$ cat src/rtl/affine_interp_pkg.sv
// Shared constants for the affine interpolation filter blocks: tap coefficients,
// phase-code encodings and the product-width rule used by every MCM pipe.
package affine_interp_pkg;

  localparam int COEF_T2_60 = 60;
  localparam int COEF_T2_45 = 45;
  localparam int COEF_T2_26 = 26;
  localparam int COEF_INT   = 64;

  localparam logic [1:0] SEL_60  = 2'd0;
  localparam logic [1:0] SEL_45  = 2'd1;
  localparam logic [1:0] SEL_26  = 2'd2;
  localparam logic [1:0] SEL_INT = 2'd3;

  // 64 is the largest coefficient magnitude, so six extra bits hold 64*min without wrap.
  localparam int MCM_GUARD_BITS = 6;

  function automatic int mcm_out_w(input int in_w);
    return in_w + MCM_GUARD_BITS;
  endfunction

endpackage

$ cat src/rtl/affine_tap2_mcm_core.sv
// Combinational shift-add multiple-constant multiplier for tap 2.
// The stage-A half builds the shared partials w15 and w13 from X; the stage-B half
// turns registered partials into X*60, X*45, X*26 and the integer-position X*64.
// All arithmetic is OUT_W-bit two's complement and wraps if OUT_W is made narrow.
module affine_tap2_mcm_core #(
  parameter int OUT_W = 14
) (
  input  logic signed [OUT_W-1:0] a_x,
  output logic signed [OUT_W-1:0] a_w15,
  output logic signed [OUT_W-1:0] a_w13,
  input  logic signed [OUT_W-1:0] b_x,
  input  logic signed [OUT_W-1:0] b_w15,
  input  logic signed [OUT_W-1:0] b_w13,
  output logic signed [OUT_W-1:0] b_w60,
  output logic signed [OUT_W-1:0] b_w45,
  output logic signed [OUT_W-1:0] b_w26,
  output logic signed [OUT_W-1:0] b_w64
);

  // Stage-A partials: 15X = 16X - X, and 13X reuses 15X by removing 2X.
  always_comb begin
    a_w15 = (a_x <<< 4) - a_x;
    a_w13 = a_w15 - (a_x <<< 1);
  end

  // Stage-B products: 60X = 4*15X, 45X = 60X - 15X, 26X = 2*13X, 64X is a pure shift.
  always_comb begin
    b_w60 = b_w15 <<< 2;
    b_w45 = b_w60 - b_w15;
    b_w26 = b_w13 <<< 1;
    b_w64 = b_x <<< 6;
  end

endmodule

$ cat src/rtl/affine_tap2_mcm_pipe.sv
// Two-stage valid/ready pipeline around the tap-2 MCM core. Stage A captures the
// sample, its phase code and the shared partials; stage B holds the three fixed
// products plus the one product picked by the phase code. Full backpressure: a
// stalled output holds stable and the input stalls once both stages are occupied.
module affine_tap2_mcm_pipe
  import affine_interp_pkg::*;
#(
  parameter int IN_W  = 8,
  parameter int OUT_W = mcm_out_w(IN_W)
) (
  input  logic                    clk,
  input  logic                    rst,
  input  logic                    s_valid,
  output logic                    s_ready,
  input  logic signed [IN_W-1:0]  s_x,
  input  logic [1:0]              s_sel,
  output logic                    m_valid,
  input  logic                    m_ready,
  output logic signed [OUT_W-1:0] m_y60,
  output logic signed [OUT_W-1:0] m_y45,
  output logic signed [OUT_W-1:0] m_y26,
  output logic signed [OUT_W-1:0] m_ysel
);

  logic                    v_a;
  logic                    v_b;
  logic                    en_a;
  logic                    en_b;
  logic signed [OUT_W-1:0] x_ext;
  logic signed [OUT_W-1:0] x_a;
  logic [1:0]              sel_a;
  logic signed [OUT_W-1:0] w15_a;
  logic signed [OUT_W-1:0] w13_a;
  logic signed [OUT_W-1:0] w15_nx;
  logic signed [OUT_W-1:0] w13_nx;
  logic signed [OUT_W-1:0] w60_nx;
  logic signed [OUT_W-1:0] w45_nx;
  logic signed [OUT_W-1:0] w26_nx;
  logic signed [OUT_W-1:0] w64_nx;
  logic signed [OUT_W-1:0] ysel_nx;

  // A stage may load when it is empty or when the stage after it is moving on,
  // so s_ready depends combinationally on m_ready.
  assign en_b    = !v_b || m_ready;
  assign en_a    = !v_a || en_b;
  assign s_ready = en_a;
  assign m_valid = v_b;

  // Sign-extend (or, for a deliberately narrow OUT_W, truncate) the sample.
  assign x_ext = OUT_W'(s_x);

  affine_tap2_mcm_core #(
    .OUT_W(OUT_W)
  ) u_core (
    .a_x  (x_ext),
    .a_w15(w15_nx),
    .a_w13(w13_nx),
    .b_x  (x_a),
    .b_w15(w15_a),
    .b_w13(w13_a),
    .b_w60(w60_nx),
    .b_w45(w45_nx),
    .b_w26(w26_nx),
    .b_w64(w64_nx)
  );

  // Phase-code mux picks the product that the filter tap needs for this sample.
  always_comb begin
    ysel_nx = w64_nx;
    case (sel_a)
      SEL_60:  ysel_nx = w60_nx;
      SEL_45:  ysel_nx = w45_nx;
      SEL_26:  ysel_nx = w26_nx;
      SEL_INT: ysel_nx = w64_nx;
      default: ysel_nx = w64_nx;
    endcase
  end

  // Stage A register bank: data only changes when a real sample is accepted.
  always_ff @(posedge clk) begin
    if (rst) begin
      v_a   <= 1'b0;
      x_a   <= '0;
      sel_a <= '0;
      w15_a <= '0;
      w13_a <= '0;
    end else if (en_a) begin
      v_a <= s_valid;
      if (s_valid) begin
        x_a   <= x_ext;
        sel_a <= s_sel;
        w15_a <= w15_nx;
        w13_a <= w13_nx;
      end
    end
  end

  // Stage B register bank: holds while stalled, takes over stage A's sample otherwise.
  always_ff @(posedge clk) begin
    if (rst) begin
      v_b    <= 1'b0;
      m_y60  <= '0;
      m_y45  <= '0;
      m_y26  <= '0;
      m_ysel <= '0;
    end else if (en_b) begin
      v_b <= v_a;
      if (v_a) begin
        m_y60  <= w60_nx;
        m_y45  <= w45_nx;
        m_y26  <= w26_nx;
        m_ysel <= ysel_nx;
      end
    end
  end

endmodule

$ cat config.mk
export PLATFORM = asap7
export DESIGN_NAME = affine_tap2_mcm_pipe
export DESIGN_NICKNAME = d
export VERILOG_FILES = /design/src/rtl/affine_interp_pkg.sv /design/src/rtl/affine_tap2_mcm_core.sv /design/src/rtl/affine_tap2_mcm_pipe.sv
export SDC_FILE = /design/constraint.sdc
export NUM_CORES = 1
export LEC_CHECK = 0
export BUFFER_PORTS_ARGS = -buffer_cell BUFx2_ASAP7_75t_R
export CORE_AREA = 1 1 13.1 13.3
export CORNER = TC
export CTS_BUF_LIST = BUFx4_ASAP7_75t_R BUFx8_ASAP7_75t_R BUFx16f_ASAP7_75t_R
export CTS_CLUSTER_DIAMETER = 20
export DETAILED_ROUTE_END_ITERATION = 16
export DIE_AREA = 0 0 14.1 14.3
export PLACE_DENSITY = 0.69
export SLEW_MARGIN = 20
export SYNTH_ARGS = -nofsm -noshare
export SYNTH_HDL_FRONTEND = slang
export SYNTH_SLANG_ARGS = --single-unit
$ cat constraint.sdc
# times in ps, capacitances in fF
create_clock -name clk -period 520 [get_ports clk]
set_clock_uncertainty 10 [all_clocks]
set_input_delay 26 -clock clk [delete_from_list [all_inputs] [get_ports clk]]
set_output_delay 26 -clock clk [all_outputs]
set_load 2 [all_outputs]
==> results of run 1 <==
## per-stage QoR
step,power [mW],setup WS [ps],std cells,instance area [sq um],hold WS [ps]
after global placement,0.379,43.5,690,75.2,43.2
after CTS,0.511,80.8,718,78.1,3.29
after global routing,0.526,61.9,718,78.1,0.821
final,0.509,78.8,718,78.1,3.55
after detailed placement,0.380,28.3,690,75.2,44.4
after floorplan,0.359,69.7,582,71.3,35.4
## repair_timing
| action | CTS | global route |
|---|---|---|
| setup endpoints to repair | 0 | 0 |
| setup buffers | 0 | 0 |
| hold endpoints to repair | 16 | 0 |
| hold buffers | 12 | 0 |
## Yosys cell counts, types with 4 or more instances
library cell / instances
NOR2x1: 11
AND2x2: 23
FAx1: 5
MAJx2: 7
OAI21x1: 4
OR2x2: 5
OR3x1: 36
AND4x1: 4
AOI211x1: 6
AO21x1: 41
OA211x2: 79
OA21x2: 20
BUFx2: 48
XNOR2x2: 23
DFFHQNx1: 80
BUFx3: 4
AND3x1: 13
AOI21x1: 12
INVx1: 81
XOR2x2: 6
AO221x1: 7
XNOR2x1: 5
NAND2x1: 39
## power by group
part | internal (mW) | switching [mW] | total [mW]
sequential | 0.201 | 0.0155 | 0.216
combinational | 0.0815 | 0.0762 | 0.158
clock | 0.0674 | 0.0678 | 0.135
total | 0.350 | 0.159 | 0.509
## cell type report
| cell class | count | share of cell area |
|---|---|---|
| tie | 3 | 0.00168 |
| sequential | 80 | 0.299 |
| tap | 90 | 0.0336 |
| timing repair buffer | 85 | 0.0803 |
| clock inverter | 4 | 0.00448 |
| inverter | 84 | 0.0480 |
| clock buffer | 12 | 0.0222 |
| multi-input combinational | 360 | 0.511 |
## how the worst max path moves through the flow
| stage | endpoint | slack (ps) | depth (start not counted) |
|---|---|---|---|
| floorplan | w13_a[9] | 70 | 12 |
| global placement | w13_a[9] | 44 | 12 |
| detailed placement | w13_a[9] | 28 | 12 |
| CTS | w13_a[9] | 81 | 13 |
| global route | w13_a[9] | 62 | 13 |
| finish | w13_a[9] | 79 | 13 |
## routing by layer
metal | vias up | track usage | part of all wire
M7 | - | 0 | 0
M5 | 0 | 0.0241 | 0.029
M2 | 2787 | 0.208 | 0.40
M6 | 0 | 0 | 0
M4 | 47 | 0.0296 | 0.089
M3 | 260 | 0.163 | 0.48
M1 | 2030 | - | -
## cells by family after synthesis
group | after synthesis | synth area share
AOI/OAI and AO/OA | 179 | 0.287
buffers and inverters | 139 | 0.112
and+or+nand+nor | 135 | 0.169
DFF | 80 | 0.327
xor gates and xnor gates | 34 | 0.0776
adders and majority gates | 12 | 0.0272
other | 1 | 0.000614
## worst min-delay path, cell delays in order
cell,delay [ps]
BUFx2,13
BUFx2,37
AOI21x1,17
## state kept, by name (all words and copies together), names as in the netlist
signal	flops
m_valid	1
m_y26	11
m_y45	14
m_y60	10
m_ysel	14
sel_a	2
v_a	1
w13_a	9
w15_a	11
x_a	7
==> run_results.csv, run 1 <==
group,metric,value,unit
floorplan,fp-row-count,45,
sta,finalCritPeriodShare,0.848,
synth,avgSynthCellArea,0.123,sq um
global_route,grt_first_pass_wirelength,2.27,mm
clocking,clk_path_buf_depth,2,
status,status,"completed",
critical_path,rrSetupSlack,101,ps
placement,port-buffer-count,68,
sta,slew_viol_final,0,
sta,fin_setup_tns,0,ps
sta,min_period,441,ps
finish,areaGrowthSynthToFinish,9.64,%
critical_path,endpoint_kind,"register",
route,drc_errors,0,
global_route,grt-ovfl-total,0,
global_route,track_usage,0.0868,
synth,syn_area,71.3,sq um
power_and_ir_drop,power_density,6520,mW/mm^2
synth,syn_inst,580,
flow_run,maxCapViolations,0,
clocking,cts_root_buf,"BUFx4",
critical_path,cp_slowest_cell,"FAx1",
floorplan,die_h,14.3,microns
critical_path,r2r_end,"m_y45[10]",
critical_path,cp_num_buf_inv,2,
route,wire_per_inst,1.99,microns
global_route,grt_max_degree,39,
worst_hold_path,hold_path_class,"input pin to register",
sta,max_freq,2270,MHz
sta,worst_slew_pin_slew,169,ps
floorplan,initial_core_util,0.487,
route,drt_iter0_drc,177,
power_and_ir_drop,p_leak,64.0,nW
finish,final_core_util,0.534,
critical_path,worstSetupStartpointType,"input pin",
floorplan,fp.dieArea,202,sq um
critical_path,critPathTopFamily,"adder cells",
clocking,htreeDepth,3,
route,via_count,5124,
route,routed_wl,1.43,mm
finish,multi_input_area,39.9,sq um
critical_path,crit_top_cell,"FAx1",
synth,ys.flop_type,"DFFHQNx1",
clocking,clock-sinks,80,
critical_path,cp_cell_sequence,"BUFx2 -> BUFx2 -> OR3x1 -> AOI21x1 -> FAx1 -> FAx1 -> FAx1 -> AND3x1 -> OA21x2 -> AO21x1 -> OR4x1 -> AND4x1 -> OR3x1",
sta,slew_headroom,0.472,
route,dr_wl_m3,681,microns
route,firstDrtPassIters,4,
floorplan,core_area,146,sq um
critical_path,arrival,491,ps
critical_path,r2r_start,"w15_a[2]",
critical_path,critPathMaxFanout,12,
synth,synth_cell_types,37,
sta,setup_viol,0,
critical_path,worstRegToRegCells,9,
placement,dp_hpwl,1.05,mm
synth,ys_seq_elements,80,
finish,mostFrequentLayoutCell,"INVx1",
finish,drive_gt1_frac,0.430,
critical_path,critPathKind,"input pin to register",
route,ant_nets,0,
critical_path,slowest_delay,93,ps
finish,n_fill_cell,808,
worst_hold_path,min_from,"rst",
power_and_ir_drop,vdd_drop_max,1.68,mV
finish,seqCellArea,23.3,sq um
finish,fin_nets,642,
placement,gp_congestion,0.542,
critical_path,startpoint,"s_x[3]",
synth,yosys_warnings,1,
floorplan,boundaryPins,72,
synth,ys_seq_area_frac,0.327,
synth,ys_top_cells_by_area,"DFFHQNx1, OA211x2, XNOR2x2",
sta,rsz0062_at_grt,"false",
finish,diodes,0,
worst_hold_path,holdPathEnd,"v_a",
clocking,cts_tree,"built",
synth,netlist.area_leader.share,0.327,
critical_path,cp.required,570,ps
finish,final_cell_mix,"INVx1, BUFx2, DFFHQNx1, OA211x2, AO21x1",
synth,synthArstFlopShare,0,
clocking,clock_latency,66,ps
route,drt-m2-wl,577,microns
global_route,grt_pass1_vias,4668,
synth,synth_top_cell_by_area,"DFFHQNx1",
floorplan,die-width,14.1,microns
sta,hold_violations,0,
route,m4_length,127,microns
route,via_per_inst,7.14,
clocking,cts_made_buffers,9,
clocking,cts.clk_slew.worst_paths,27,ps
worst_hold_path,holdPathStages,3,
clocking,cts.repair.resized,0,
(Power assumes the default switching activity.)
==> inputs of run 2 (changes only) <==
--- a/config.mk
+++ b/config.mk
@@ -12,7 +12,7 @@
 export CTS_CLUSTER_DIAMETER = 20
 export DETAILED_ROUTE_END_ITERATION = 16
 export DIE_AREA = 0 0 14.1 14.3
-export PLACE_DENSITY = 0.69
+export PLACE_DENSITY = 0.72
 export SLEW_MARGIN = 20
 export SYNTH_ARGS = -nofsm -noshare
 export SYNTH_HDL_FRONTEND = slang
==> constraint.sdc (replaced) <==
# times in ps, capacitances in fF
create_clock -name clk -period 360 [get_ports clk]
set_clock_uncertainty 10 [all_clocks]
set_input_delay 18 -clock clk [delete_from_list [all_inputs] [get_ports clk]]
set_output_delay 18 -clock clk [all_outputs]
set_load 2 [all_outputs]
==> run 2 against run 1 <==
Combinational power grew 59%. Sequential share of layout area shrank 1.2 points. Wire length shrank 2.2%. Via count grew 2.6%. Critical path type unchanged. Cell area grew 4.1%. Die area is the same. Sequential power grew 42%.
==> run_results.csv, run 2 (synthesis gave the netlist of run 1 again) <==
group,metric,value,unit
route,ant_nets,0,
finish,final_cell_mix,"BUFx2, INVx1, DFFHQNx1, OA211x2, AO21x1",
clocking,htreeDepth,3,
clocking,cts.clk_slew.worst_paths,29,ps
critical_path,worstSetupStartpointType,"input pin",
sta,fin_setup_tns,0,ps
finish,stdcell_area,81.3,sq um
finish,n_fill_cell,763,
placement,dp.cells,725,
global_route,grt_first_pass_wirelength,2.27,mm
flow_run,maxCapViolations,0,
critical_path,cp.required,412,ps
power_and_ir_drop,vdd_drop_max,2.02,mV
clocking,clk_path_buf_depth,2,
critical_path,r2r_end,"m_y45[12]",
finish,final_core_util,0.556,
route,m4_length,126,microns
finish,seqCellArea,23.3,sq um
sta,max_freq,2880,MHz
worst_hold_path,min_from,"s_valid",
sta,slew_headroom,0.586,
critical_path,critPathKind,"input pin to register",
sta,min_period,347,ps
sta,rsz0062_at_grt,"false",
floorplan,boundaryPins,72,
critical_path,startpoint,"s_x[1]",
route,via_per_inst,6.96,
floorplan,fp.dieArea,202,sq um
critical_path,endpoint_kind,"register",
floorplan,initial_core_util,0.487,
sta,hold_violations,0,
worst_hold_path,hold_path_class,"input pin to register",
placement,gp_congestion,0.522,
finish,areaGrowthSynthToFinish,14.1,%
clocking,cts_root_buf,"BUFx4",
critical_path,rrSetupSlack,13,ps
sta,fin_hold_ws,1.98,ps
floorplan,core_area,146,sq um
floorplan,fp-row-count,45,
route,routed_wl,1.40,mm
placement,dpl_worst_slack,-52.7,ps
finish,mostFrequentLayoutCell,"BUFx2",
finish,multi_input_area,39.9,sq um
route,dr_wl_m3,683,microns
floorplan,die_h,14.3,microns
finish,top_regs,"m_y45: 14 flops, m_ysel: 14 flops",
critical_path,crit_path_end,"w13_a[9]",
sta,finalCritPeriodShare,0.964,
critical_path,arrival,399,ps
clocking,cts_made_buffers,9,
placement,port-buffer-count,68,
clocking,cts.repair.resized,0,
sta,slew_viol_final,0,
route,drt-m2-wl,537,microns
clocking,cts_tree,"built",
global_route,grt_pass1_vias,4841,
placement,dpl-instance-area,78.4,sq um
route,drc_errors,0,
route,via_count,5259,
route,dr.max_layer_used,"M5",
route,firstDrtPassIters,4,
sta,setup_viol,0,
power_and_ir_drop,p_leak,68.3,nW
critical_path,critPathMaxFanout,8,
finish,diodes,0,
finish,final_cells,756,
global_route,grt_max_degree,65,
power_and_ir_drop,power_density,9050,mW/mm^2
route,drt_iter0_drc,169,
critical_path,worstRegToRegCells,10,
sta,layout_setup_ws,13.0,ps
critical_path,r2r_start,"w15_a[1]",
sta,worst_slew_pin_slew,133,ps
route,wire_per_inst,1.85,microns
global_route,track_usage,0.0860,
power_and_ir_drop,total_power,0.736,mW
clocking,clock-sinks,80,
clocking,clock_latency,67,ps
floorplan,die-width,14.1,microns
global_route,grt-ovfl-total,0,
status,status,"completed",
finish,drive_gt1_frac,0.464,
placement,dp_hpwl,1.07,mm
finish,fin_nets,680,
[run 2: changes by cell type in the layout (fill, tap and decap cells not counted), sizes merged]
cell	delta
INV	+2
BUF	+36
[run 2: how the worst min path moves through the flow]
stage / cells past startpoint / end / slack, ps
after floorplan: 1 / sel_a[0] / 27
after global routing: 3 / x_a[4] / 0.4
final: 4 / v_a / 2
after detailed placement: 1 / m_ysel[13] / 44
after global placement: 1 / m_y45[13] / 43
after CTS: 4 / v_a / 0.5
[run 2: what timing repair did]
item	4_1_cts	5_1_grt
endpoints found under the hold margin	17	0
setup endpoints to repair	0	4
setup buffers	0	2
hold buffers	13	0
[run 2: report_power, final]
group	internal (mW)	switching [mW]	total (mW)
Clock	0.0738	0.104	0.178
Sequential	0.290	0.0159	0.306
Combinational	0.132	0.120	0.252
[run 2: layout make-up]
class                   count  share of cell area
clock buffers              10              0.0152
repair buffers            123               0.119
tie cells                   3             0.00161
flip-flops and latches     80               0.287
multi-input cells         360               0.491
clock inverters             6             0.00735
well taps                  90              0.0323
inverters                  84              0.0463
[run 2: critical path: stages]
cell and delay [ps]:
BUFx2 16, BUFx2 18, BUFx3 25, FAx1 52, BUFx3 27, FAx1 38
FAx1 48, AND3x1 29, OA21x2 17, AO21x1 21, OR4x1 37, AND4x1 21
OR3x1 28
[run 2: layer usage]
| metal | track usage | vias up |
|---|---|---|
| M4 | 0.0272 | 49 |
| M6 | 0 | 0 |
| M3 | 0.166 | 274 |
| M7 | 0 | - |
| M2 | 0.195 | 2830 |
| M5 | 0.0317 | 0 |
| M1 | - | 2106 |
==> inputs of run 3 (changes only) <==
--- a/config.mk
+++ b/config.mk
@@ -6,14 +6,14 @@
 export NUM_CORES = 1
 export LEC_CHECK = 0
 export BUFFER_PORTS_ARGS = -buffer_cell BUFx2_ASAP7_75t_R
-export CORE_AREA = 1 1 13.1 13.3
+export CORE_AREA = 1 1 12 14.4
 export CORNER = TC
 export CTS_BUF_LIST = BUFx4_ASAP7_75t_R BUFx8_ASAP7_75t_R BUFx16f_ASAP7_75t_R
 export CTS_CLUSTER_DIAMETER = 20
 export DETAILED_ROUTE_END_ITERATION = 16
-export DIE_AREA = 0 0 14.1 14.3
+export DIE_AREA = 0 0 13 15.4
 export PLACE_DENSITY = 0.72
-export SLEW_MARGIN = 20
+export SLEW_MARGIN = 30
 export SYNTH_ARGS = -nofsm -noshare
 export SYNTH_HDL_FRONTEND = slang
 export SYNTH_SLANG_ARGS = --single-unit
==> run 3 against run 2 <==
Wire length up 3.0%. Register-to-register slack about the same. Clock power up 19%.
==> run_results.csv, run 3 (synthesis gave the netlist of run 1 again) <==
group,metric,value,unit
route,drt_iter0_drc,174,
sta,worst_slew_pin_slew,129,ps
sta,setup_viol,0,
global_route,track_usage,0.0863,
global_route,grt_max_degree,44,
sta,min_period,348,ps
power_and_ir_drop,power_density,9300,mW/mm^2
critical_path,crit_top_cell,"OA211x2",
power_and_ir_drop,p_leak,69.2,nW
route,m4_length,121,microns
clocking,cts.clk_slew.worst_paths,27,ps
clocking,postCtsSetupBuffers,0,
floorplan,fp.dieArea,200,sq um
sta,rsz0062_at_grt,"false",
sta,layout_setup_ws,12.2,ps
sta,slew_headroom,0.596,
sta,hold_violations,0,
critical_path,slowest_delay,60,ps
finish,final_cell_mix,"BUFx2, INVx1, DFFHQNx1, OA211x2, BUFx3",
placement,dp.cells,737,
global_route,grt-ovfl-total,0,
route,wire_per_inst,1.88,microns
clocking,clock_latency,67,ps
floorplan,die_h,15.4,microns
worst_hold_path,min_from,"rst",
floorplan,core_area,145,sq um
finish,final_core_util,0.568,
critical_path,r2r_end,"m_ysel[10]",
critical_path,rrSetupSlack,12,ps
floorplan,fp-row-count,49,
finish,drive_gt1_frac,0.466,
route,via_per_inst,6.89,
clocking,cts_made_buffers,9,
sta,finalCritPeriodShare,0.966,
clocking,cts_root_buf,"BUFx4",
finish,n_fill_cell,794,
power_and_ir_drop,total_power,0.766,mW
flow_run,maxCapViolations,0,
worst_hold_path,hold_path_class,"input pin to register",
finish,top_regs,"m_y45: 14 flops, m_ysel: 14 flops",
critical_path,cp_slowest_cell,"DFFHQNx1",
sta,slew_viol_final,0,
power_and_ir_drop,vdd_drop_max,5.56,mV
placement,port-buffer-count,68,
critical_path,cp_cell_sequence,"INVx2 -> AO21x1 -> FAx1 -> OA211x2 -> OA211x2 -> OR3x2 -> XNOR2x1 -> OA21x2 -> AOI211x1",
placement,dpl_worst_slack,-59.5,ps
sta,max_freq,2880,MHz
floorplan,initial_core_util,0.491,
floorplan,boundaryPins,72,
critical_path,startpoint,"w15_a[1]",
critical_path,arrival,388,ps
finish,mostFrequentLayoutCell,"BUFx2",
finish,final_cells,766,
placement,dp_hpwl,1.11,mm
route,via_count,5278,
sta,fin_hold_ws,5.40,ps
critical_path,worstRegToRegCells,9,
finish,stdcell_area,82.3,sq um
placement,dpl-instance-area,78.9,sq um
finish,seqCellArea,23.3,sq um
route,drc_errors,0,
finish,multi_input_area,39.9,sq um
route,ant_nets,0,
clocking,clock-sinks,80,
critical_path,cp.required,401,ps
route,dr_wl_m3,768,microns
sta,fin_setup_tns,0,ps
clocking,htreeDepth,3,
worst_hold_path,holdPathStages,4,
critical_path,endpoint_kind,"register",
floorplan,die-width,13,microns
critical_path,worstSetupStartpointType,"register",
global_route,grt_first_pass_wirelength,2.28,mm
critical_path,r2r_start,"w15_a[1]",
placement,gp_congestion,0.554,
critical_path,critPathTopFamily,"compound AO/OA/AOI/OAI gates",
critical_path,critPathKind,"register to register",
status,status,"completed",
clocking,cts_tree,"built",
route,firstDrtPassIters,3,
finish,diodes,0,
route,drt-m2-wl,512,microns
clocking,cts.repair.resized,0,
global_route,grt_pass1_vias,4879,
finish,fin_nets,682,
worst_hold_path,holdPathEnd,"m_ysel[7]",
clocking,clk_path_buf_depth,2,
route,routed_wl,1.44,mm
finish,areaGrowthSynthToFinish,15.5,%
critical_path,cp_num_buf_inv,1,
critical_path,critPathMaxFanout,6,
==> run 3: cell count changes in the layout (fill, tap and decap cells not counted), sizes merged <==
cell	previous run	this run
BUF	133	137
CKINVDC	0	1
INV	90	87
==> run 3: what timing repair did <==
item	4_1_cts	5_1_grt
hold buffers	12	1
endpoints found under the setup margin	0	2
endpoints found under the hold margin	16	1
==> run 3: worst max path at each step <==
stage               cells past startpoint         end
floorplan                              12    w13_a[9]
global placement                       13    w13_a[9]
detailed placement                     13    w13_a[9]
CTS                                    13    w13_a[9]
global route                            9  m_ysel[10]
finish                                  9  m_ysel[10]
==> run 3: power breakdown <==
| part | internal (mW) | switching (mW) |
|---|---|---|
| combinational | 0.130 | 0.120 |
| clock | 0.108 | 0.103 |
| sequential | 0.290 | 0.0154 |
==> run 3: layout make-up <==
cell class	count	share of cell area
Clock inverter	4	0.00744
Tap cell	98	0.0347
Timing Repair Buffer	125	0.119
Sequential cell	80	0.283
Inverter	84	0.0457
Tie cell	3	0.00159
Multi-Input combinational cell	360	0.485
Clock buffer	12	0.0228
==> run 3: metal layers <==
metal  GRT usage  share of wire  vias up
M1             -              -     2110
M2         0.189           0.36     2841
M3         0.184           0.53      281
M4        0.0206          0.084       46
M5        0.0236          0.024        0
M6             0              0        0
M7             0              0        -
==> run 3: tightest hold or removal path, delay by kind of cell <==
kind,cells,cell delay [ps]
AO/OA/AOI/OAI,1,15
buffers and inverters,3,60
